This design was run with modified .lib files in place of the original ASAP7 PDK's. Gate delays, capacitances and power were changed (see the excerpt below), so these are not the results of the original ASAP7. The PDK's .lef, .gds and wire RC files are unchanged.

**config.mk**
```make
export PLATFORM = asap7
export DESIGN_NAME = stream_fifo_flat
export DESIGN_NICKNAME = d
export VERILOG_FILES = /design/src/rtl/stream_pkg.sv /design/src/rtl/stream_fifo_if.sv /design/src/rtl/stream_fifo_outreg.sv /design/src/rtl/stream_fifo.sv /design/src/flat_wrapper.sv
export SDC_FILE = /design/constraint.sdc
export NUM_CORES = 1
export LEC_CHECK = 0
export BC_NLDM_LIB_FILES = /design/modified/asap7sc7p5t_AO_RVT_FF_nldm_211120.lib /design/modified/asap7sc7p5t_INVBUF_RVT_FF_nldm_220122.lib /design/modified/asap7sc7p5t_OA_RVT_FF_nldm_211120.lib /design/modified/asap7sc7p5t_SIMPLE_RVT_FF_nldm_211120.lib /design/modified/asap7sc7p5t_SEQ_RVT_FF_nldm_220123.lib
export BUFFER_PORTS_ARGS = -buffer_cell BUFx2_ASAP7_75t_R
export CORE_UTILIZATION = 56
export CORNER = BC
export DETAILED_ROUTE_END_ITERATION = 10
export PLACE_DENSITY_LB_ADDON = 0.08
export SYNTH_ARGS = -nofsm -noshare
export SYNTH_HDL_FRONTEND = slang
export SYNTH_SLANG_ARGS = --single-unit
export TNS_END_PERCENT = 50
```
**constraint.sdc**
```tcl
# times in ps, capacitances in fF
create_clock -name clk -period 210 [get_ports clk]
set_input_delay 21 -clock clk [delete_from_list [all_inputs] [get_ports clk]]
set_output_delay 21 -clock clk [all_outputs]
set_load 2 [all_outputs]
```
**src/rtl/stream_pkg.sv**
```systemverilog
// Shared definitions for the stream FIFO slice: EOT bit positions and
// occupancy counter sizing.
package stream_pkg;

    localparam int EOT_LINE = 0;

    function automatic int eot_frame_idx(input int w_eot);
        return w_eot - 1;
    endfunction

    // Occupancy must hold DEPTH memory entries plus one output-slot beat.
    function automatic int count_width(input int depth);
        return $clog2(depth) + 2;
    endfunction

endpackage

```
**src/rtl/stream_fifo_if.sv**
```systemverilog
// Valid/ready beat stream with data and EOT sideband.
interface stream_fifo_if
    import stream_pkg::*;
#(
    parameter int W_DATA = 8,
    parameter int W_EOT  = 2
);
    logic              valid;
    logic              ready;
    logic [W_DATA-1:0] data;
    logic [W_EOT-1:0]  eot;

    modport master (output valid, output data, output eot, input ready);
    modport slave  (input valid, input data, input eot, output ready);

endinterface

```
**src/rtl/stream_fifo_outreg.sv**
```systemverilog
// Registered output slot: refills from memory whenever empty or being consumed.
module stream_fifo_outreg
    import stream_pkg::*;
#(
    parameter int WB = 10
) (
    input  logic          clk,
    input  logic          rst_n,
    input  logic          clear,
    input  logic          avail,
    input  logic          ready,
    input  logic [WB-1:0] beat,
    output logic          valid,
    output logic          load,
    output logic          valid_nxt,
    output logic [WB-1:0] beat_out
);

    logic          valid_r;
    logic [WB-1:0] beat_r;
    logic          consume_s;
    logic          load_s;
    logic          valid_nxt_s;

    assign consume_s = valid_r & ready;
    assign load_s    = (~valid_r | consume_s) & avail & ~clear;

    // Next slot occupancy; a clear empties the slot even if a load was possible
    always_comb begin
        valid_nxt_s = valid_r;
        if (clear) begin
            valid_nxt_s = 1'b0;
        end else if (load_s) begin
            valid_nxt_s = 1'b1;
        end else if (consume_s) begin
            valid_nxt_s = 1'b0;
        end else begin
            valid_nxt_s = valid_r;
        end
    end

    // Slot valid and beat registers
    always_ff @(posedge clk or negedge rst_n) begin
        if (!rst_n) begin
            valid_r <= 1'b0;
            beat_r  <= '0;
        end else begin
            valid_r <= valid_nxt_s;
            if (load_s) begin
                beat_r <= beat;
            end
        end
    end

    assign valid     = valid_r;
    assign load      = load_s;
    assign valid_nxt = valid_nxt_s;
    assign beat_out  = beat_r;

endmodule

```
**src/rtl/stream_fifo.sv**
```systemverilog
// Stream FIFO with zero preload, flush (explicit or on frame EOT), registered
// occupancy/threshold flags and an optional registered output slot.
module stream_fifo
    import stream_pkg::*;
#(
    parameter int W_DATA       = 8,
    parameter int W_EOT        = 2,
    parameter int DEPTH        = 32,
    parameter int PRELOAD      = 4,
    parameter int AF_LEVEL     = DEPTH - 2,
    parameter int AE_LEVEL     = 2,
    parameter int FLUSH_ON_EOT = 1,
    parameter int OUT_REG      = 0
) (
    input  logic                          clk,
    input  logic                          rst_n,
    input  logic                          flush,
    stream_fifo_if.slave                  din,
    stream_fifo_if.master                 dout,
    output logic [count_width(DEPTH)-1:0] count,
    output logic                          almost_full,
    output logic                          almost_empty
);

    localparam int AW        = $clog2(DEPTH);
    localparam int CW        = count_width(DEPTH);
    localparam int WB        = W_DATA + W_EOT;
    localparam int EOT_FRAME = eot_frame_idx(W_EOT);

    localparam logic [AW:0]   PTR_ONE     = {{AW{1'b0}}, 1'b1};
    localparam logic [AW:0]   PTR_PRELOAD = (AW+1)'(PRELOAD);
    localparam logic [CW-1:0] CNT_PRELOAD = CW'(PRELOAD);
    localparam logic [CW-1:0] AF_CMP      = CW'(AF_LEVEL);
    localparam logic [CW-1:0] AE_CMP      = CW'(AE_LEVEL);

    logic [WB-1:0] mem_r [DEPTH];
    logic [AW:0]   wr_ptr_r;
    logic [AW:0]   rd_ptr_r;
    logic [AW:0]   wr_ptr_nxt_s;
    logic [AW:0]   rd_ptr_nxt_s;
    logic [AW:0]   ptr_diff_s;
    logic [CW-1:0] count_r;
    logic [CW-1:0] count_nxt_s;
    logic          af_r;
    logic          ae_r;
    logic          mem_empty_s;
    logic          mem_full_s;
    logic          wr_acc_s;
    logic          wr_en_s;
    logic          rd_en_s;
    logic          flush_evt_s;
    logic          slot_valid_nxt_s;
    logic [WB-1:0] head_s;

    assign mem_empty_s = (wr_ptr_r == rd_ptr_r);
    assign mem_full_s  = (wr_ptr_r[AW] != rd_ptr_r[AW]) &&
                         (wr_ptr_r[AW-1:0] == rd_ptr_r[AW-1:0]);
    assign head_s      = mem_r[rd_ptr_r[AW-1:0]];

    // A frame-end beat that triggers a flush is consumed but never stored.
    assign wr_acc_s    = din.valid & din.ready;
    assign flush_evt_s = flush | ((FLUSH_ON_EOT != 0) & wr_acc_s & din.eot[EOT_FRAME]);
    assign wr_en_s     = wr_acc_s & ~flush_evt_s;

    generate
        if (OUT_REG != 0) begin : g_outreg
            logic          slot_valid_s;
            logic [WB-1:0] slot_beat_s;

            stream_fifo_outreg #(
                .WB (WB)
            ) u_outreg (
                .clk       (clk),
                .rst_n     (rst_n),
                .clear     (flush_evt_s),
                .avail     (~mem_empty_s),
                .ready     (dout.ready),
                .beat      (head_s),
                .valid     (slot_valid_s),
                .load      (rd_en_s),
                .valid_nxt (slot_valid_nxt_s),
                .beat_out  (slot_beat_s)
            );

            assign din.ready  = ~mem_full_s;
            assign dout.valid = slot_valid_s;
            assign dout.data  = slot_beat_s[WB-1:W_EOT];
            assign dout.eot   = slot_beat_s[W_EOT-1:0];
        end else begin : g_direct
            // When full, a concurrent read frees the entry being written.
            assign rd_en_s          = ~mem_empty_s & dout.ready;
            assign slot_valid_nxt_s = 1'b0;
            assign din.ready        = ~mem_full_s | dout.ready;
            assign dout.valid       = ~mem_empty_s;
            assign dout.data        = head_s[WB-1:W_EOT];
            assign dout.eot         = head_s[W_EOT-1:0];
        end
    endgenerate

    // Next pointer values; flush rewinds to the preloaded zero window
    always_comb begin
        wr_ptr_nxt_s = wr_ptr_r;
        rd_ptr_nxt_s = rd_ptr_r;
        if (flush_evt_s) begin
            wr_ptr_nxt_s = PTR_PRELOAD;
            rd_ptr_nxt_s = '0;
        end else begin
            wr_ptr_nxt_s = wr_en_s ? (wr_ptr_r + PTR_ONE) : wr_ptr_r;
            rd_ptr_nxt_s = rd_en_s ? (rd_ptr_r + PTR_ONE) : rd_ptr_r;
        end
    end

    // Difference taken at pointer width so wrap-around stays modulo 2*DEPTH.
    assign ptr_diff_s  = wr_ptr_nxt_s - rd_ptr_nxt_s;
    assign count_nxt_s = {1'b0, ptr_diff_s} + {{(CW-1){1'b0}}, slot_valid_nxt_s};

    // Pointers, occupancy and threshold flags
    always_ff @(posedge clk or negedge rst_n) begin
        if (!rst_n) begin
            wr_ptr_r <= PTR_PRELOAD;
            rd_ptr_r <= '0;
            count_r  <= CNT_PRELOAD;
            af_r     <= (CNT_PRELOAD >= AF_CMP);
            ae_r     <= (CNT_PRELOAD <= AE_CMP);
        end else begin
            wr_ptr_r <= wr_ptr_nxt_s;
            rd_ptr_r <= rd_ptr_nxt_s;
            count_r  <= count_nxt_s;
            af_r     <= (count_nxt_s >= AF_CMP);
            ae_r     <= (count_nxt_s <= AE_CMP);
        end
    end

    // Beat storage; flush rewrites the preload window with zero beats
    always_ff @(posedge clk or negedge rst_n) begin
        if (!rst_n) begin
            for (int i = 0; i < DEPTH; i++) begin
                mem_r[i] <= '0;
            end
        end else if (flush_evt_s) begin
            for (int i = 0; i < PRELOAD; i++) begin
                mem_r[i] <= '0;
            end
        end else if (wr_en_s) begin
            mem_r[wr_ptr_r[AW-1:0]] <= {din.data, din.eot};
        end
    end

    assign count        = count_r;
    assign almost_full  = af_r;
    assign almost_empty = ae_r;

endmodule

```
**src/flat_wrapper.sv**
```systemverilog
// flat-port wrapper written by rule: the top's interface ports become plain ports
module stream_fifo_flat import stream_pkg::*;
#(
    parameter int W_DATA       = 8,
    parameter int W_EOT        = 2,
    parameter int DEPTH        = 32,
    parameter int PRELOAD      = 4,
    parameter int AF_LEVEL     = DEPTH - 2,
    parameter int AE_LEVEL     = 2,
    parameter int FLUSH_ON_EOT = 1,
    parameter int OUT_REG      = 0
)
  (clk, rst_n, flush, count, almost_full, almost_empty, din_valid, din_data, din_eot, din_ready, dout_valid, dout_data, dout_eot, dout_ready);
  stream_fifo_if #(.W_DATA(W_DATA), .W_EOT(W_EOT)) din_i ();
  stream_fifo_if #(.W_DATA(W_DATA), .W_EOT(W_EOT)) dout_i ();
  input  logic clk;
  input  logic rst_n;
  input  logic flush;
  output logic [count_width(DEPTH)-1:0] count;
  output logic almost_full;
  output logic almost_empty;
  input wire logic [$bits(din_i.valid)-1:0] din_valid;
  input wire logic [$bits(din_i.data)-1:0] din_data;
  input wire logic [$bits(din_i.eot)-1:0] din_eot;
  output wire logic [$bits(din_i.ready)-1:0] din_ready;
  output wire logic [$bits(dout_i.valid)-1:0] dout_valid;
  output wire logic [$bits(dout_i.data)-1:0] dout_data;
  output wire logic [$bits(dout_i.eot)-1:0] dout_eot;
  input wire logic [$bits(dout_i.ready)-1:0] dout_ready;
  assign din_i.valid = din_valid;
  assign din_i.data = din_data;
  assign din_i.eot = din_eot;
  assign din_ready = din_i.ready;
  assign dout_valid = dout_i.valid;
  assign dout_data = dout_i.data;
  assign dout_eot = dout_i.eot;
  assign dout_i.ready = dout_ready;
  stream_fifo #(.W_DATA(W_DATA), .W_EOT(W_EOT), .DEPTH(DEPTH), .PRELOAD(PRELOAD), .AF_LEVEL(AF_LEVEL), .AE_LEVEL(AE_LEVEL), .FLUSH_ON_EOT(FLUSH_ON_EOT), .OUT_REG(OUT_REG)) u_core (.clk(clk), .rst_n(rst_n), .flush(flush), .din(din_i), .dout(dout_i), .count(count), .almost_full(almost_full), .almost_empty(almost_empty));
endmodule
```
**asap7_excerpts/config.mk**
```make
# From asap7/config.mk (excerpt)
# A value set with ?= is a default, which the design's own settings replace.
export DONT_USE_CELLS          = *x1p*_ASAP7* *xp*_ASAP7*
export DONT_USE_CELLS          += SDF* ICG*
export IO_PLACER_H             ?= M4
export IO_PLACER_V             ?= M5
export MIN_ROUTING_LAYER       ?= M2
export MIN_CLK_ROUTING_LAYER   ?= M4
export MAX_ROUTING_LAYER       ?= M7
```
**asap7_excerpts/tech.lef**
```lef
# From asap7/lef/asap7_tech_1x_201209.lef (excerpt)
LAYER M1
  TYPE ROUTING ;
  DIRECTION VERTICAL ;
  PITCH 0.036 ;
  WIDTH 0.018 ;
END M1
LAYER M2
  TYPE ROUTING ;
  DIRECTION HORIZONTAL ;
  WIDTH 0.018 ;
  PITCH 0.045 0.036 ;
END M2
LAYER M3
  TYPE ROUTING ;
  DIRECTION VERTICAL ;
  PITCH 0.036 ;
  WIDTH 0.018 ;
END M3
LAYER M4
  TYPE ROUTING ;
  DIRECTION HORIZONTAL ;
  PITCH 0.048 ;
  WIDTH 0.024 ;
END M4
LAYER M5
  TYPE ROUTING ;
  DIRECTION VERTICAL ;
  PITCH 0.048 ;
  WIDTH 0.024 ;
END M5
LAYER M6
  TYPE ROUTING ;
  DIRECTION HORIZONTAL ;
  PITCH 0.064 ;
  WIDTH 0.032 ;
END M6
LAYER M7
  TYPE ROUTING ;
  DIRECTION VERTICAL ;
  PITCH 0.064 ;
  WIDTH 0.032 ;
  TYPE ROUTING ;
  DIRECTION VERTICAL ;
END M7
# From asap7/lef/asap7sc7p5t_28_R_1x_220121a.lef (excerpt)
SITE asap7sc7p5t
  CLASS CORE ;
  SIZE 0.054 BY 0.270 ;
END asap7sc7p5t
```
**asap7_excerpts/setRC.tcl**
```tcl
# From asap7/setRC.tcl (excerpt)
# kohm/um and fF/um, for estimates until the routed wires are extracted.
set_layer_rc -layer M2 -resistance 4.62311E-02 -capacitance 1.84542E-01
set_layer_rc -layer M3 -resistance 3.63251E-02 -capacitance 1.53955E-01
set_layer_rc -layer M4 -resistance 2.03083E-02 -capacitance 1.89434E-01
set_layer_rc -layer M5 -resistance 1.93005E-02 -capacitance 1.71593E-01
set_layer_rc -layer M6 -resistance 1.18619E-02 -capacitance 1.76146E-01
set_layer_rc -layer M7 -resistance 1.25311E-02 -capacitance 1.47030E-01
set_wire_rc -signal -resistance 3.23151E-02 -capacitance 1.73323E-01
set_wire_rc -clock -resistance 5.13971E-02 -capacitance 1.44549E-01
```
**asap7_excerpts/modified/cells.lib**
```liberty
/* modified .lib: these are not the original PDK's values */
/* Excerpt of the modified library that the flow read. It holds, for a selection of cell families,
   the type with the most instances after synthesis of run 1. It also covers part of the worst setup
   path after layout of run 1. Delay tables are given for some arcs of that path, cut to the rows
   and columns near its slews and loads. Of an arc's conditions, only those that set its delay on
   the path are kept. Further tables are examples, with their first few index points only. Units and
   nominal conditions, the same in each file, are given once. Everything else is left out. */
/* /design/modified/asap7sc7p5t_AO_RVT_FF_nldm_211120.lib (modified) */
library (asap7sc7p5t_AO_RVT_FF_nldm_211120) {
  delay_model : table_lookup;
  capacitive_load_unit (1,ff);
  leakage_power_unit : "1pW";
  time_unit : "1ps";
  voltage_unit : "1V";
  input_threshold_pct_fall : 50;
  input_threshold_pct_rise : 50;
  nom_voltage : 0.77;
  output_threshold_pct_fall : 50;
  output_threshold_pct_rise : 50;
  slew_lower_threshold_pct_fall : 10;
  slew_lower_threshold_pct_rise : 10;
  slew_upper_threshold_pct_fall : 90;
  slew_upper_threshold_pct_rise : 90;
  lu_table_template (delay_template_7x7_x1) {
    variable_1 : input_net_transition;
    variable_2 : total_output_net_capacitance;
  }
  power_lut_template (power_template_7x7_x1) {
    variable_1 : input_transition_time;
    variable_2 : total_output_net_capacitance;
  }
  cell (AO21x1_ASAP7_75t_R) {
    area : 0.08748;
    leakage_power () {
      value : 105.799;
    }
    pin (Y) {
      direction : output;
      function : "(A1 * A2) + (B)";
      internal_power () {
        related_pin : "B";
        when : "(!A1 * !A2)";
        rise_power (power_template_7x7_x1) {
          index_1 ("5, 10, 20");
          index_2 ("0.72, 1.44, 2.88");
          values ( \
            "0.0847028, 0.0886876, 0.0921434", \
            "0.0806358, 0.0839147, 0.0874915", \
            "0.0782544, 0.0812267, 0.0850041" \
          );
        }
      }
    }
    pin (A1) {
      direction : input;
      capacitance : 0.570407;
    }
    pin (A2) {
      direction : input;
      capacitance : 0.583439;
    }
    pin (B) {
      direction : input;
      capacitance : 0.583706;
    }
  }
  cell (AO33x2_ASAP7_75t_R) {
    area : 0.1458;
    pin (Y) {
      direction : output;
      function : "(A1 * A2 * A3) + (B1 * B2 * B3)";
      timing () {
        related_pin : "A3";
        timing_sense : positive_unate;
        timing_type : combinational;
        when : "(A1 * A2 * B1 * B2 * !B3)";
        cell_fall (delay_template_7x7_x1) {
          index_1 ("5, 10");
          index_2 ("1.44, 2.88");
          values ( \
            "18.3059, 20.1276", \
            "19.0496, 20.8729" \
          );
        }
      }
    }
    pin (A1) {
      direction : input;
      capacitance : 0.502184;
    }
    pin (A2) {
      direction : input;
      capacitance : 0.442952;
    }
    pin (A3) {
      direction : input;
      capacitance : 0.473696;
    }
    pin (B1) {
      direction : input;
      capacitance : 0.533012;
    }
    pin (B2) {
      direction : input;
      capacitance : 0.479405;
    }
    pin (B3) {
      direction : input;
      capacitance : 0.499076;
    }
  }
}
/* /design/modified/asap7sc7p5t_INVBUF_RVT_FF_nldm_220122.lib (modified) */
library (asap7sc7p5t_INVBUF_RVT_FF_nldm_211120) {
  lu_table_template (delay_template_7x7_x1) {
    variable_1 : input_net_transition;
    variable_2 : total_output_net_capacitance;
  }
  cell (BUFx2_ASAP7_75t_R) {
    area : 0.0729;
    leakage_power () {
      value : 154.822;
    }
    pin (Y) {
      direction : output;
      function : "A";
    }
    pin (A) {
      direction : input;
      capacitance : 0.507797;
    }
  }
  cell (BUFx3_ASAP7_75t_R) {
    area : 0.08748;
    pin (Y) {
      direction : output;
      function : "A";
      timing () {
        related_pin : "A";
        timing_sense : positive_unate;
        timing_type : combinational;
        cell_fall (delay_template_7x7_x1) {
          index_1 ("5, 10, 20");
          index_2 ("1.44, 2.88, 5.76");
          values ( \
            "8.76622, 9.9257, 11.8815", \
            "9.92822, 11.0886, 13.0395", \
            "12.1489, 13.3065, 15.2611" \
          );
        }
      }
    }
    pin (A) {
      direction : input;
      capacitance : 0.610291;
    }
  }
  cell (INVx1_ASAP7_75t_R) {
    area : 0.04374;
    leakage_power () {
      value : 92.9562;
    }
    pin (Y) {
      direction : output;
      function : "!A";
      timing () {
        related_pin : "A";
        timing_sense : negative_unate;
        timing_type : combinational;
        cell_fall (delay_template_7x7_x1) {
          index_1 ("5, 10, 20");
          index_2 ("0.72, 1.44, 2.88");
          values ( \
            "3.09775, 4.21, 6.42137", \
            "3.90088, 5.23823, 7.504", \
            "4.91132, 6.70573, 9.47687" \
          );
        }
      }
    }
    pin (A) {
      direction : input;
      capacitance : 0.690553;
    }
  }
}
/* /design/modified/asap7sc7p5t_OA_RVT_FF_nldm_211120.lib (modified) */
library (asap7sc7p5t_OA_RVT_FF_nldm_211120) {
  lu_table_template (delay_template_7x7_x1) {
    variable_1 : input_net_transition;
    variable_2 : total_output_net_capacitance;
  }
  cell (OA211x2_ASAP7_75t_R) {
    area : 0.11664;
    leakage_power () {
      value : 312.031;
    }
    pin (Y) {
      direction : output;
      function : "(A1 * B * C) + (A2 * B * C)";
    }
    pin (A1) {
      direction : input;
      capacitance : 0.459991;
    }
    pin (A2) {
      direction : input;
      capacitance : 0.484856;
    }
    pin (B) {
      direction : input;
      capacitance : 0.371464;
    }
    pin (C) {
      direction : input;
      capacitance : 0.380172;
    }
  }
  cell (OAI21x1_ASAP7_75t_R) {
    area : 0.11664;
    pin (Y) {
      direction : output;
      function : "(!A1 * !A2) + (!B)";
      timing () {
        related_pin : "A2";
        timing_sense : negative_unate;
        timing_type : combinational;
        cell_rise (delay_template_7x7_x1) {
          index_1 ("5, 10");
          index_2 ("0.72, 1.44");
          values ( \
            "4.64972, 5.79524", \
            "5.36613, 6.52791" \
          );
        }
      }
    }
    pin (A1) {
      direction : input;
      capacitance : 1.05333;
    }
    pin (A2) {
      direction : input;
      capacitance : 0.917082;
    }
    pin (B) {
      direction : input;
      capacitance : 1.17206;
    }
  }
}
/* /design/modified/asap7sc7p5t_SIMPLE_RVT_FF_nldm_211120.lib (modified) */
library (asap7sc7p5t_SIMPLE_RVT_FF_nldm_250407) {
  lu_table_template (delay_template_7x7) {
    variable_1 : input_net_transition;
    variable_2 : total_output_net_capacitance;
  }
  power_lut_template (power_template_7x7) {
    variable_1 : input_transition_time;
    variable_2 : total_output_net_capacitance;
  }
  cell (AND3x1_ASAP7_75t_R) {
    area : 0.08748;
    cell_leakage_power : 96.0786;
    leakage_power () {
      value : 96.0786;
    }
    pin (Y) {
      direction : output;
      function : "(A * B * C)";
      timing () {
        related_pin : "A";
        timing_sense : positive_unate;
        timing_type : combinational;
        cell_rise (delay_template_7x7) {
          index_1 ("5, 10");
          index_2 ("0.72, 1.44, 2.88");
          values ( \
            "9.94133, 11.557, 14.316", \
            "10.7339, 12.3406, 15.0953" \
          );
        }
      }
    }
    pin (A) {
      direction : input;
      capacitance : 0.574923;
    }
    pin (B) {
      direction : input;
      capacitance : 0.538953;
    }
    pin (C) {
      direction : input;
      capacitance : 0.567967;
    }
  }
  cell (FAx1_ASAP7_75t_R) {
    area : 0.20412;
    cell_leakage_power : 189.059;
    leakage_power () {
      value : 189.059;
    }
    pin (CON) {
      direction : output;
      function : "(!A * !B) + (!A * !CI) + (!B * !CI)";
      timing () {
        related_pin : "A";
        timing_sense : negative_unate;
        timing_type : combinational;
        cell_rise (delay_template_7x7) {
          index_1 ("5, 10, 20");
          index_2 ("0.72, 1.44");
          values ( \
            "10.956, 13.9043", \
            "12.0123, 14.9705", \
            "13.9447, 16.9028" \
          );
        }
      }
    }
    pin (SN) {
      direction : output;
      function : "(A * B * !CI) + (A * !B * CI) + (!A * B * CI) + (!A * !B * !CI)";
    }
    pin (A) {
      direction : input;
      capacitance : 2.3702;
    }
    pin (B) {
      direction : input;
      capacitance : 2.6007;
    }
    pin (CI) {
      direction : input;
      capacitance : 1.9155;
    }
  }
  cell (NAND2x1_ASAP7_75t_R) {
    area : 0.08748;
    cell_leakage_power : 124.869;
    leakage_power () {
      value : 124.869;
    }
    pin (Y) {
      direction : output;
      function : "(!A) + (!B)";
      timing () {
        related_pin : "A";
        timing_sense : negative_unate;
        timing_type : combinational;
        cell_rise (delay_template_7x7) {
          index_1 ("5, 10, 20");
          index_2 ("0.72, 1.44, 2.88");
          values ( \
            "6.20395, 7.80576, 10.9194", \
            "7.51518, 9.12656, 12.2614", \
            "9.83544, 11.7527, 15.0112" \
          );
        }
      }
      internal_power () {
        related_pin : "B";
        rise_power (power_template_7x7) {
          index_1 ("5, 10");
          index_2 ("0.72, 1.44");
          values ( \
            "0.32892, 0.359616", \
            "0.299994, 0.326626" \
          );
        }
      }
    }
    pin (A) {
      direction : input;
      capacitance : 0.906343;
    }
    pin (B) {
      direction : input;
      capacitance : 0.907662;
    }
  }
  cell (NOR2x1_ASAP7_75t_R) {
    area : 0.08748;
    cell_leakage_power : 104.59;
    leakage_power () {
      value : 104.59;
    }
    pin (Y) {
      direction : output;
      function : "(!A * !B)";
      timing () {
        related_pin : "A";
        timing_sense : negative_unate;
        timing_type : combinational;
        cell_rise (delay_template_7x7) {
          index_1 ("5, 10, 20");
          index_2 ("0.72, 1.44, 2.88");
          values ( \
            "5.62883, 7.19599, 10.2612", \
            "6.63989, 8.25707, 11.3376", \
            "7.94246, 9.87059, 13.2935" \
          );
        }
      }
    }
    pin (A) {
      direction : input;
      capacitance : 1.38359;
    }
    pin (B) {
      direction : input;
      capacitance : 1.40232;
    }
  }
  cell (OR3x1_ASAP7_75t_R) {
    area : 0.08748;
    cell_leakage_power : 177.648;
    leakage_power () {
      value : 177.648;
    }
    pin (Y) {
      direction : output;
      function : "(A) + (B) + (C)";
      timing () {
        related_pin : "C";
        timing_sense : positive_unate;
        timing_type : combinational;
        cell_fall (delay_template_7x7) {
          index_1 ("5, 10");
          index_2 ("0.72, 1.44");
          values ( \
            "10.269, 11.6039", \
            "10.7289, 12.0633" \
          );
        }
      }
    }
    pin (A) {
      direction : input;
      capacitance : 0.719065;
    }
    pin (B) {
      direction : input;
      capacitance : 0.674506;
    }
    pin (C) {
      direction : input;
      capacitance : 0.710895;
    }
  }
  cell (TIEHIx1_ASAP7_75t_R) {
    area : 0.04374;
    cell_leakage_power : 2.25725;
    leakage_power () {
      value : 2.25725;
    }
    pin (H) {
      direction : output;
      function : "1";
    }
  }
  cell (XNOR2x2_ASAP7_75t_R) {
    area : 0.16038;
    cell_leakage_power : 222.286;
    leakage_power () {
      value : 222.286;
    }
    pin (Y) {
      direction : output;
      function : "(A * B) + (!A * !B)";
      timing () {
        related_pin : "A";
        timing_sense : non_unate;
        timing_type : combinational;
        cell_rise (delay_template_7x7) {
          index_1 ("5, 10, 20");
          index_2 ("1.44, 2.88, 5.76");
          values ( \
            "11.6118, 12.8815, 15.1612", \
            "12.2588, 13.5316, 15.8089", \
            "13.3912, 14.6624, 16.9456" \
          );
        }
      }
    }
    pin (A) {
      direction : input;
      capacitance : 1.07142;
    }
    pin (B) {
      direction : input;
      capacitance : 1.0042;
    }
  }
}
/* /design/modified/asap7sc7p5t_SEQ_RVT_FF_nldm_220123.lib (modified) */
library (asap7sc7p5t_SEQ_RVT_FF_nldm_220123) {
  lu_table_template (delay_template_7x7) {
    variable_1 : input_net_transition;
    variable_2 : total_output_net_capacitance;
  }
  power_lut_template (passive_power_template_7x1) {
    variable_1 : input_transition_time;
  }
  cell (DFFASRHQNx1_ASAP7_75t_R) {
    area : 0.37908;
    leakage_power () {
      value : 320.327;
    }
    pin (QN) {
      direction : output;
      function : "IQN";
      timing () {
        related_pin : "CLK";
        timing_sense : non_unate;
        timing_type : rising_edge;
        cell_rise (delay_template_7x7) {
          index_1 ("5, 10");
          index_2 ("5.76, 11.52");
          values ( \
            "31.9105, 41.2944", \
            "32.7804, 42.1854" \
          );
        }
      }
    }
    pin (CLK) {
      direction : input;
      capacitance : 0.523278;
      internal_power () {
        when : "(!D * !RESETN * !SETN * !QN)";
        rise_power (passive_power_template_7x1) {
          index_1 ("5, 10");
          values ( \
            "0.337845, 0.332957" \
          );
        }
      }
    }
    pin (D) {
      direction : input;
      capacitance : 0.648366;
    }
    pin (RESETN) {
      direction : input;
      capacitance : 0.835025;
    }
    pin (SETN) {
      direction : input;
      capacitance : 1.21104;
    }
    ff (IQN,IQNN) {
      clear : "!SETN";
      clocked_on : "CLK";
      next_state : "!D";
      preset : "!RESETN";
    }
  }
}
```
Results with the modified .lib:
Cells and area after synthesis of run 1, for the excerpt's cell types
{"cell_type": "DFFASRHQNx1", "count": 336, "area_um2": 127.371}
{"cell_type": "NAND2x1", "count": 232, "area_um2": 20.295}
{"cell_type": "AO21x1", "count": 230, "area_um2": 20.120}
{"cell_type": "INVx1", "count": 200, "area_um2": 8.748}
{"cell_type": "NOR2x1", "count": 185, "area_um2": 16.184}
{"cell_type": "OA211x2", "count": 150, "area_um2": 17.496}
{"cell_type": "BUFx2", "count": 136, "area_um2": 9.914}
{"cell_type": "AND3x1", "count": 80, "area_um2": 6.998}
{"cell_type": "OR3x1", "count": 66, "area_um2": 5.774}
{"cell_type": "BUFx3", "count": 21, "area_um2": 1.837}
{"cell_type": "XNOR2x2", "count": 12, "area_um2": 1.925}
{"cell_type": "OAI21x1", "count": 12, "area_um2": 1.400}
{"cell_type": "FAx1", "count": 2, "area_um2": 0.408}
{"cell_type": "AO33x2", "count": 2, "area_um2": 0.292}
{"cell_type": "TIEHIx1", "count": 1, "area_um2": 0.044}
{"cell_type": "other types (21)", "count": 214, "area_um2": 23.095}
{"cell_type": "total", "count": 1879, "area_um2": 261.901}

Worst setup path after layout of run 1, arc by arc
Loads are pin plus wire capacitance. Wire resistance can move a delay away from a plain table lookup.
{"block": "layout_launch", "path_type": "register to output", "launch_clock_arrival_ps": 48.9}
{"cell_type": "DFFASRHQNx1", "pins": "CLK -> QN", "edge_in_out": "rise -> rise", "wire_delay_in_ps": 0.0, "input_transition_ps": 9.3, "fanout": 5, "load_fF": 6.35, "arc_delay_ps": 33.4}
{"cell_type": "INVx2", "pins": "A -> Y", "edge_in_out": "rise -> fall", "wire_delay_in_ps": 0.5, "input_transition_ps": 27.6, "fanout": 2, "load_fF": 3.70, "arc_delay_ps": 8.0}
{"cell_type": "BUFx12f", "pins": "A -> Y", "edge_in_out": "fall -> fall", "wire_delay_in_ps": 0.2, "input_transition_ps": 10.6, "fanout": 58, "load_fF": 41.78, "arc_delay_ps": 11.0}
{"cell_type": "OA211x2", "pins": "B -> Y", "edge_in_out": "fall -> fall", "wire_delay_in_ps": 39.1, "input_transition_ps": 122.9, "fanout": 1, "load_fF": 0.92, "arc_delay_ps": 34.4}
{"cell_type": "OR3x1", "pins": "C -> Y", "edge_in_out": "fall -> fall", "wire_delay_in_ps": 0.1, "input_transition_ps": 7.9, "fanout": 1, "load_fF": 0.73, "arc_delay_ps": 10.5}
{"cell_type": "AO33x2", "pins": "A3 -> Y", "edge_in_out": "fall -> fall", "wire_delay_in_ps": 0.1, "input_transition_ps": 5.1, "fanout": 1, "load_fF": 2.29, "arc_delay_ps": 19.2}
{"cell_type": "OAI21x1", "pins": "A2 -> Y", "edge_in_out": "fall -> rise", "wire_delay_in_ps": 0.6, "input_transition_ps": 8.8, "fanout": 1, "load_fF": 1.28, "arc_delay_ps": 6.0}
{"cell_type": "INVx1", "pins": "A -> Y", "edge_in_out": "rise -> fall", "wire_delay_in_ps": 0.2, "input_transition_ps": 13.1, "fanout": 1, "load_fF": 0.68, "arc_delay_ps": 4.1}
{"cell_type": "BUFx3", "pins": "A -> Y", "edge_in_out": "fall -> fall", "wire_delay_in_ps": 0.1, "input_transition_ps": 4.6, "fanout": 1, "load_fF": 2.10, "arc_delay_ps": 9.1}
{"block": "layout_path_end", "arrival_ps": 225.8, "t_required_ps": 189.0, "setup_slack_ps": -36.8}

Results with the modified .lib:
==> impl_results.md, run 1 <==
- Run status: finished, violations left
- Violations in the final reports: setup timing
- Boundary pin count: 36
- Number of register bits inferred by synthesis: between 300 and 400
- Nature of the critical path endpoint: primary output
- Number of global-route vias before repair: between 15000 and 20000
- Leakage power total: around 340 nW
- Post-route clock period utilization: 1.18
- Fraction of registers with async set or reset after synthesis: 1.00
- DR vias: 18500
- Number of standard-cell rows in the floorplan: between 70 and 80
- Overflow after GRT: 0
- TritonCTS clock tree: built
- Finish-stage setup viols: 10
- CTS H-tree depth: 1
- Top FF cell, synth: DFFASRHQNx1_ASAP7_75t_R
- Netlist area before placement: approximately 260 µm²
- Worst clock skew: roughly 6.7 ps
- Unrepaired setup endpoints after global routing: yes
- First-pass GRT wire length: 9130 µm
- Power density cells: roughly 16000 nW/µm²
- Share of layout cells above drive strength 1: 0.220
- Hold violation total from the final report: 0
- Maximum count of clock buffers along a single path: 3
- Peak Freq: between 4000 and 5000 MHz
- Worst IR drop on VDD: 13.8 mV
- Area of the die: 558 µm²
- Remaining routing DRC violations: 0
- Pins Over Slew Limit: 0
- Filler-free cell count of the finished design: about 2400
- Register area share after synthesis: 0.486
- Synth Area per Inst: 0.139 µm²
- Count of buffers inserted at the top-level ports: 34
- Drt initial violations: 626
- All-Layer GR Usage: 0.128
- Most frequent cells in the layout: DFFASRHQNx1_ASAP7_75t_R, TIEHIx1_ASAP7_75t_R, AO21x1_ASAP7_75t_R, NAND2x1_ASAP7_75t_R, INVx1_ASAP7_75t_R
- Post-synthesis cell count: 1879
- Headroom to the max-slew limit: 0.609
- Final critical-path required period: ~250 ps
- Routed length per instance: 2.63 µm
- Layout net count: 2204
- Total number of yosys warnings: 1
- Tightest Pin Transition: 125 ps
- Cell Count Post-Placement: 2277
- Top cells by area in the synthesized netlist: DFFASRHQNx1_ASAP7_75t_R, NAND2x1_ASAP7_75t_R, AO21x1_ASAP7_75t_R, OA211x2_ASAP7_75t_R, NOR2x1_ASAP7_75t_R
- Vias per Instance: approximately 7.9
- Placer's final routability congestion estimate: 0.565
- Final antenna diode count: 0
- Layout Area Growth over Synthesis: 11.1%
- Path type of the worst min-delay path: input port to flop
- Length of the first detailed-routing pass in iterations: 4
- Post-synthesis cell type with the largest combined area: DFFASRHQNx1_ASAP7_75t_R
- Worst slack at placement: 19.4 ps
- Half-perimeter wire length after placement: 3660 µm
- Standard cell core area: approximately 460 µm²
- Clock transition at the register clock pins on the worst setup and hold paths after CTS: approximately 12 ps
- Maximum number of pins on one net before global-route repair: 67
- Fillers: between 2000 and 2500
- Kind of critical path: flop to primary output
- Unique masters post-synth: 36
- Biggest fanout along the worst timing path: 58
- Root buffer cell: BUFx8_ASAP7_75t_R
- Effective utilization at floorplan: 0.570
- Clock buffer count from CTS: 21
- Critical path startpoint category: flop
- Sinks on Clock Net: between 300 and 400
- Total routed wirelength: ~6200 µm
- Signal arrival time at the worst endpoint: 226 ps
- Vertical die dimension: 23.6 µm
- Endpoint required time on the critical path: 189 ps
- Clock latency on the worst-skew pair: 50 ps
- Die span in x: 23.6 µm
- Share of the synthesized area in the top cell type: 0.486
- Antenna viol nets, final: 0
- Setup ws final: -36.8 ps
- TNS Setup: -245 ps
- Number of max-cap violations: 0
final cells by class:
cell class | instances | area (µm²) | share of cell area
Timing Repair Buffer | 113 | 14.5 | 0.0498
Clock inverter | 5 | 0.379 | 0.00130
Tap cell | 158 | 4.61 | 0.0158
Multi-Input combinational cell | 1177 | 113 | 0.390
Clock buffer | 28 | 7.09 | 0.0244
Tie cell | 337 | 14.7 | 0.0507
Inverter | 201 | 8.85 | 0.0304
Sequential cell | 336 | 127 | 0.438
synthesized netlist by cell type, types with 4 or more instances:
cell type                instances
DFFASRHQNx1_ASAP7_75t_R        336
NAND2x1_ASAP7_75t_R            232
AO21x1_ASAP7_75t_R             230
INVx1_ASAP7_75t_R              200
NOR2x1_ASAP7_75t_R             185
OA211x2_ASAP7_75t_R            150
BUFx2_ASAP7_75t_R              136
OA21x2_ASAP7_75t_R             108
AND3x1_ASAP7_75t_R              80
OR3x1_ASAP7_75t_R               66
AND2x2_ASAP7_75t_R              37
BUFx3_ASAP7_75t_R               21
OAI21x1_ASAP7_75t_R             12
XNOR2x2_ASAP7_75t_R             12
AO32x1_ASAP7_75t_R              10
AOI21x1_ASAP7_75t_R              8
OR2x2_ASAP7_75t_R                7
OR4x1_ASAP7_75t_R                7
XNOR2x1_ASAP7_75t_R              6
OA22x2_ASAP7_75t_R               5
AO221x1_ASAP7_75t_R              4
kinds of logic (layout without fill, tap and decap cells):
kind of cell             after synthesis  count (layout)  synth area share
flip-flops                           336             336             0.486
XOR/XNOR                              21              21            0.0132
buffers and inverters                364             347            0.0815
AO/OA/AOI/OAI                        534             534             0.209
AND/OR/NAND/NOR                      620             620             0.208
adder cells (fa/ha/maj)                2               2           0.00156
other                                  2             337          0.000334
through the flow:
| stage | hold WS, ps | cell area [µm²] | util | total power [mW] |
|---|---|---|---|---|
| 2_1_floorplan | 6.30 | 277 | - | 2.54 |
| 3_3_place_gp | 20.9 | 275 | 0.598 | 2.65 |
| 3_5_place_dp | 20.9 | 275 | 0.598 | 2.65 |
| 4_1_cts | 2.99 | 285 | 0.620 | 4.50 |
| 5_1_grt | 0.297 | 291 | 0.633 | 4.67 |
| 6_report | 0.735 | 291 | 0.633 | 4.57 |
where the power goes:
part	leakage [nW]	total (mW)	internal [mW]	switching, mW
Combinational	258	0.682	0.312	0.370
Clock	13.1	1.85	0.979	0.867
Sequential	68.6	2.04	1.99	0.0505
Total	340	4.57	3.28	1.29
worst max-delay path, stage by stage, from the launching register on:
cell	delay, ps
DFFASRHQNx1_ASAP7_75t_R	33
INVx2_ASAP7_75t_R	8
BUFx12f_ASAP7_75t_R	11
OA211x2_ASAP7_75t_R	34
OR3x1_ASAP7_75t_R	11
AO33x2_ASAP7_75t_R	19
OAI21x1_ASAP7_75t_R	6
INVx1_ASAP7_75t_R	4
BUFx3_ASAP7_75t_R	9
path summary, 6_finish.rpt:
check	from	end	slack, ps	depth (start not counted)
worst min-delay path	din_data[7]	u_core.mem_r[89]	0.7	2
worst max-delay path	u_core.rd_ptr_r[1]	dout_eot[1]	-37	8
worst min register to register	u_core.mem_r[101]	u_core.mem_r[101]	21	1
worst max register to register	u_core.rd_ptr_r[1]	u_core.almost_empty	2	14
min in group asynchronous	rst_n	u_core.mem_r[109]	5	4
max in group asynchronous	rst_n	u_core.mem_r[265]	158	4
routing by layer:
layer | track usage | routed length, µm | up-vias
M3 | 0.258 | 3040 | 1464
M7 | 0 | 0 | -
M1 | - | - | 6447
M6 | 0 | 0 | 0
M5 | 0.0160 | 110 | 0
M2 | 0.331 | 2220 | 10500
M4 | 0.0244 | 829 | 85
sequential cells by signal, summed over array words and instances, names as in the netlist:
signal               flops
u_core.almost_full       1
u_core.mem_r           316
u_core.rd_ptr_r          6
u_core.count             6
u_core.almost_empty      1
u_core.wr_ptr_r          6
what timing repair did:
action,4_1_cts,5_1_grt
gates cloned,5,10
setup buffers,4,18
setup endpoints to repair,10,12
hold buffers,8,0
pin swaps,0,23
endpoints found under the hold margin,42,0
resized for setup,20,57
Note: power is estimated with default switching activity, not from simulation.
==> run 2: changes to the inputs <==
- CAP_MARGIN: default -> 20
- CTS_CLUSTER_DIAMETER: default -> 8
- REMOVE_ABC_BUFFERS: default -> 1
Results with the modified .lib:
==> run 2 against run 1 <==
Compared with the run above:
- the run now ends clean
- total power up 13%
- global-route usage rose by 0.39 points
- die area unchanged
- core utilization rose by 1.4 points
- combinational power grew 2%
- count of clock-buffer cells in the layout up 3
- hold slack gained 0.30 ps
- critical endpoint is now dout_data[7]
==> impl_results.md, run 2 (synthesis gave the netlist of run 1 again) <==
- TritonCTS clock tree: built
- Leakage power total: ~350 nW
- Remaining routing DRC violations: 0
- Worst slack at placement: 16.3 ps
- Endpoint required time on the critical path: 189 ps
- Internal power: between 3 and 4 mW
- Sinks on Clock Net: between 300 and 400
- Layout net count: 2231
- Headroom to the max-slew limit: 0.509
- Worst clock skew: 5.66 ps
- Root buffer cell: BUFx8_ASAP7_75t_R
- Max FFs per register: 316
- Combinational share of power: 0.135
- Worst IR drop on VDD: 13.6 mV
- Standard cell core area: 460 µm²
- Drt initial violations: 519
- Effective utilization at floorplan: 0.570
- First-pass GRT wire length: 9300 µm
- Vias per Instance: 7.87
- Portion of total power attributed to sequential cells: 0.397
- Maximum number of pins on one net before global-route repair: 70
- Layout Area Growth over Synthesis: 13.5%
- Cell area after layout: 297 µm²
- Most frequent cells in the layout: DFFASRHQNx1_ASAP7_75t_R, TIEHIx1_ASAP7_75t_R, NAND2x1_ASAP7_75t_R, AO21x1_ASAP7_75t_R, INVx1_ASAP7_75t_R
- Vertical die dimension: 23.6 µm
- Share of layout cells above drive strength 1: 0.232
- Final antenna diode count: 0
- Finish-stage setup viols: 0
- Path type of the worst min-delay path: input port to flop
- Hold violation total from the final report: 0
- M3 wire len: 3190 µm
- All-Layer GR Usage: 0.132
- Peak Freq: 4790 MHz
- Kind of critical path: flop to primary output
- Sw power: 1.50 mW
- Die span in x: 23.6 µm
- Number of standard-cell rows in the floorplan: 79
- Run status: finished, final reports clean
- Power density cells: 17300 nW/µm²
- Placement Cell Area: around 270 µm²
- Register ranked first by flip-flop count: u_core.mem_r
- DR vias: 18800
- Fraction of power spent switching nets: 0.292
- Count of buffers inserted at the top-level ports: 34
- Final critical-path required period: 209 ps
- Pins Over Slew Limit: 0
- Critical path startpoint category: flop
- M2 Wirelength: 2220 µm
- Unrepaired setup endpoints after global routing: yes
- Boundary pin count: 36
- Clock transition at the register clock pins on the worst setup and hold paths after CTS: 9 ps
- Routed length per instance: approximately 2.7 µm
- Nature of the critical path endpoint: primary output
- Biggest fanout along the worst timing path: 6
- Antenna viol nets, final: 0
- Clock latency on the worst-skew pair: 51 ps
- Number of global-route vias before repair: 16300
- Signal arrival time at the worst endpoint: roughly 190 ps
- Power share of the clock group: 0.468
- Utilization after layout: 0.647
- Total routed wirelength: 6440 µm
- Setup ws final: 1.37 ps
- Overflow after GRT: 0
- Post-route clock period utilization: 0.993
- Number of max-cap violations: 0
- Length of the first detailed-routing pass in iterations: 4
- CTS H-tree depth: 1
- Total chip power: 5.15 mW
- Half-perimeter wire length after placement: between 3000 and 4000 µm
- Area of the die: 558 µm²
- M4 WL: 891 µm
- Maximum count of clock buffers along a single path: 3
- Clock buffer count from CTS: 29
- Tightest Pin Transition: 157 ps
- Placer's final routability congestion estimate: 0.568
-- run 2: cell count changes in the layout (fill, tap and decap cells not counted), sizes merged --
cell | before | now
CKINVDC | 0 | 3
AND2 | 37 | 38
INV | 206 | 220
BUF | 141 | 161
AND3 | 80 | 81
-- run 2: final timing paths --
path | slack (ps) | to | startpoint | cells after the start
worst max-delay path | 1 | dout_data[7] | u_core.rd_ptr_r[0] | 10
worst min-delay path | 1 | u_core.mem_r[162] | din_data[0] | 2
worst max register to register | 5 | u_core.almost_empty | u_core.rd_ptr_r[1] | 13
worst min register to register | 21 | u_core.mem_r[131] | u_core.mem_r[131] | 1
max in group asynchronous | 127 | u_core.mem_r[165] | rst_n | 5
min in group asynchronous | 8 | u_core.mem_r[256] | rst_n | 4
-- run 2: metrics by stage --
stage | instances | TNS [ps] | hold WS, ps
after global routing | 2394 | -31.7 | 1.07
after floorplan | 2051 | -68629 | 6.30
final | 2394 | 0 | 1.03
after detailed placement | 2275 | 0 | 21.0
after global placement | 2275 | 0 | 20.8
after CTS | 2368 | -5.02 | 0.364
-- run 2: critical path: stages, from the launching register on --
cell and delay (ps):
DFFASRHQNx1_ASAP7_75t_R 23, BUFx6f_ASAP7_75t_R 11, BUFx16f_ASAP7_75t_R 11, BUFx16f_ASAP7_75t_R 12, NAND2x1_ASAP7_75t_R 4, OA211x2_ASAP7_75t_R 15
OR3x1_ASAP7_75t_R 10, AND3x1_ASAP7_75t_R 8, OR4x1_ASAP7_75t_R 16, OA21x2_ASAP7_75t_R 9, BUFx6f_ASAP7_75t_R 8
-- run 2: routing by layer --
metal	global-route usage	vias up	share of wire
M7	0	-	0
M6	0	0	0
M5	0.0194	0	0.022
M4	0.0236	94	0.14
M3	0.272	1531	0.49
M2	0.331	10700	0.34
M1	-	6516	-
-- run 2: repair_timing --
item | CTS | global route
setup buffers | 15 | 16
setup endpoints to repair | 10 | 16
pin swaps | 4 | 32
gates cloned | 16 | 10
hold buffers | 9 | 0
resized for setup | 50 | 41
endpoints found under the hold margin | 110 | 0
-- run 2: area by class of cell --
type                    instances  area, µm²
clock buffers                  31       9.07
repair buffers                130       16.3
well taps                     158       4.61
flip-flops and latches        336        127
clock inverters                22       2.80
inverters                     201       8.88
fillers                      2436        162
tie cells                     337       14.7
multi-input cells            1179        114
-- run 2: power groups by stage --
stage	combinational [mW]	sequential [mW]	clock [mW]
floorplan	0.389	2.12	0
global placement	0.571	2.07	0
detailed placement	0.573	2.08	0
CTS	0.649	2.04	2.42
global route	0.725	2.04	2.49
finish	0.697	2.04	2.41
==> run 3: changes to the inputs <==
- CORE_UTILIZATION: 56 -> 63
Results with the modified .lib:
==> run 3 against run 2 <==
Compared with the run above:
- the flow now finishes with violations (setup timing)
- hold slack improved by 1.0 ps
- combinational power fell by 6.9%
- cell area decreased by 2.2%
- total power fell by 7.4%
- final cell count down 0.54%
- sequential power barely moved
- non-clock buffer count fell by 16
- worst setup slack worse by 7.6 ps
- die area down 10%
- critical path type unchanged
- largest cell class unchanged
==> impl_results.md, run 3 (synthesis gave the netlist of run 1 again) <==
- Run status: finished, violations left
- Violations in the final reports: setup timing
- Standard cell core area: approximately 410 µm²
- Most frequent cells in the layout: DFFASRHQNx1_ASAP7_75t_R, TIEHIx1_ASAP7_75t_R, NAND2x1_ASAP7_75t_R, AO21x1_ASAP7_75t_R, INVx1_ASAP7_75t_R
- Placer's final routability congestion estimate: 0.589
- Placement Cell Area: 275 µm²
- Root buffer cell: BUFx4_ASAP7_75t_R
- Utilization after layout: 0.705
- Antenna viol nets, final: 0
- Die span in x: 22.4 µm
- Total routed wirelength: between 6000 and 7000 µm
- Fillers: 2193
- Vias per Instance: 7.88
- Tightest Pin Transition: about 120 ps
- All-Layer GR Usage: 0.144
- Critical path startpoint category: flop
- Endpoint required time on the critical path: 189 ps
- Number of standard-cell rows in the floorplan: 75
- Worst IR drop on VDD: 6.76 mV
- Vertical die dimension: 22.4 µm
- First-pass GRT wire length: 9190 µm
- Length of the first detailed-routing pass in iterations: 4
- Setup ws final: -6.22 ps
- Count of buffers inserted at the top-level ports: 34
- Worst slack at placement: about 18 ps
- Layout Area Growth over Synthesis: 11.0%
- Headroom to the max-slew limit: 0.628
- Clock transition at the register clock pins on the worst setup and hold paths after CTS: 8 ps
- Area of the die: 501 µm²
- Clock buffer count from CTS: 44
- Finish-stage setup viols: 10
- Register ranked first by flip-flop count: u_core.mem_r
- Worst clock skew: 2.73 ps
- Layout net count: 2228
- WHS: 2.05 ps
- Clock latency on the worst-skew pair: 52 ps
- Half-perimeter wire length after placement: 3640 µm
- Number of max-cap violations: 0
- Power density cells: 16400 nW/µm²
- Final antenna diode count: 0
- Post-route clock period utilization: 1.03
- Overflow after GRT: 0
- Number of global-route vias before repair: 16500
- DR vias: ~19000
- Max FFs per register: 316
- Kind of critical path: flop to primary output
- Final critical-path required period: 216 ps
- CTS H-tree depth: 2
- Share of layout cells above drive strength 1: 0.229
- Sinks on Clock Net: 336
- Hold violation total from the final report: 0
- Remaining routing DRC violations: 0
- TritonCTS clock tree: built
- Maximum number of pins on one net before global-route repair: 44
- Leakage power total: 334 nW
- Maximum count of clock buffers along a single path: 3
- Peak Freq: 4620 MHz
- Total chip power: around 4.8 mW
- Cell area after layout: 291 µm²
- Drt initial violations: 510
- Boundary pin count: 36
- Effective utilization at floorplan: 0.635
- Pins Over Slew Limit: 0
- Biggest fanout along the worst timing path: 17
- Path type of the worst min-delay path: input port to flop
- Signal arrival time at the worst endpoint: slightly below 200 ps
- Routed length per instance: 2.58 µm
- Nature of the critical path endpoint: primary output
- Unrepaired setup endpoints after global routing: yes
## run 3: cell count changes in the layout (fill, tap and decap cells not counted), sizes merged
cell     before  now
AND2         38   37
AND3         81   80
BUF         161  179
INV         220  202
CKINVDC       3    0
## run 3: metrics by stage
stage          TNS (ps)  std cells
2_1_floorplan    -68629       2051
3_3_place_gp          0       2273
3_5_place_dp          0       2273
4_1_cts               0       2365
5_1_grt           -74.8       2381
6_report          -35.7       2381
## run 3: power by group
part	leakage (nW)	internal (mW)	total [mW]	switching [mW]
sequential	68.6	1.99	2.04	0.0497
combinational	250	0.283	0.649	0.365
clock	14.7	1.21	2.07	0.865
## run 3: what timing repair did
action	4_1_cts	5_1_grt
cloned	7	6
hold endpoints to repair	54	8
pin swaps	2	8
setup endpoints to repair	10	11
hold buffers	10	5
setup buffers	9	5
gates resized for setup	36	13
## run 3: final timing paths
check | startpoint | endpoint | depth (start not counted) | slack (ps)
setup reg to reg | u_core.rd_ptr_r[1] | u_core.almost_empty | 14 | 1
max in group asynchronous | rst_n | u_core.rd_ptr_r[5] | 6 | 131
hold reg to reg | u_core.mem_r[101] | u_core.mem_r[101] | 1 | 22
min in group asynchronous | rst_n | u_core.mem_r[220] | 4 | 5
setup / recovery | u_core.rd_ptr_r[0] | dout_data[7] | 8 | -6
hold / removal | din_data[2] | u_core.mem_r[94] | 2 | 2
## run 3: critical path, stage by stage, from the launching register on
cell and delay, ps:
DFFASRHQNx1_ASAP7_75t_R 25, BUFx10_ASAP7_75t_R 14, BUFx8_ASAP7_75t_R 22, OA211x2_ASAP7_75t_R 15, OR3x1_ASAP7_75t_R 12, AND3x1_ASAP7_75t_R 9
OR4x1_ASAP7_75t_R 16, OA21x2_ASAP7_75t_R 9, BUFx6f_ASAP7_75t_R 8
## run 3: layout make-up
class,instances,area (µm²),share of cell area
Clock buffer,65,9.71,0.0334
Multi-Input combinational cell,1177,113,0.389
Inverter,201,8.86,0.0305
Tie cell,337,14.7,0.0507
Sequential cell,336,127,0.438
Timing Repair Buffer,114,12.5,0.0430
Clock inverter,1,0.0875,0.000301
Tap cell,150,4.37,0.0150
## run 3: metal layers
layer / global-route usage / up-vias / wire [µm]
M1: - / 6503 / -
M2: 0.358 / 10500 / 1980
M3: 0.296 / 1655 / 3080
M4: 0.0298 / 126 / 966
M5: 0.0223 / 4 / 106
M6: 0 / 0 / 6
M7: 0 / - / 0
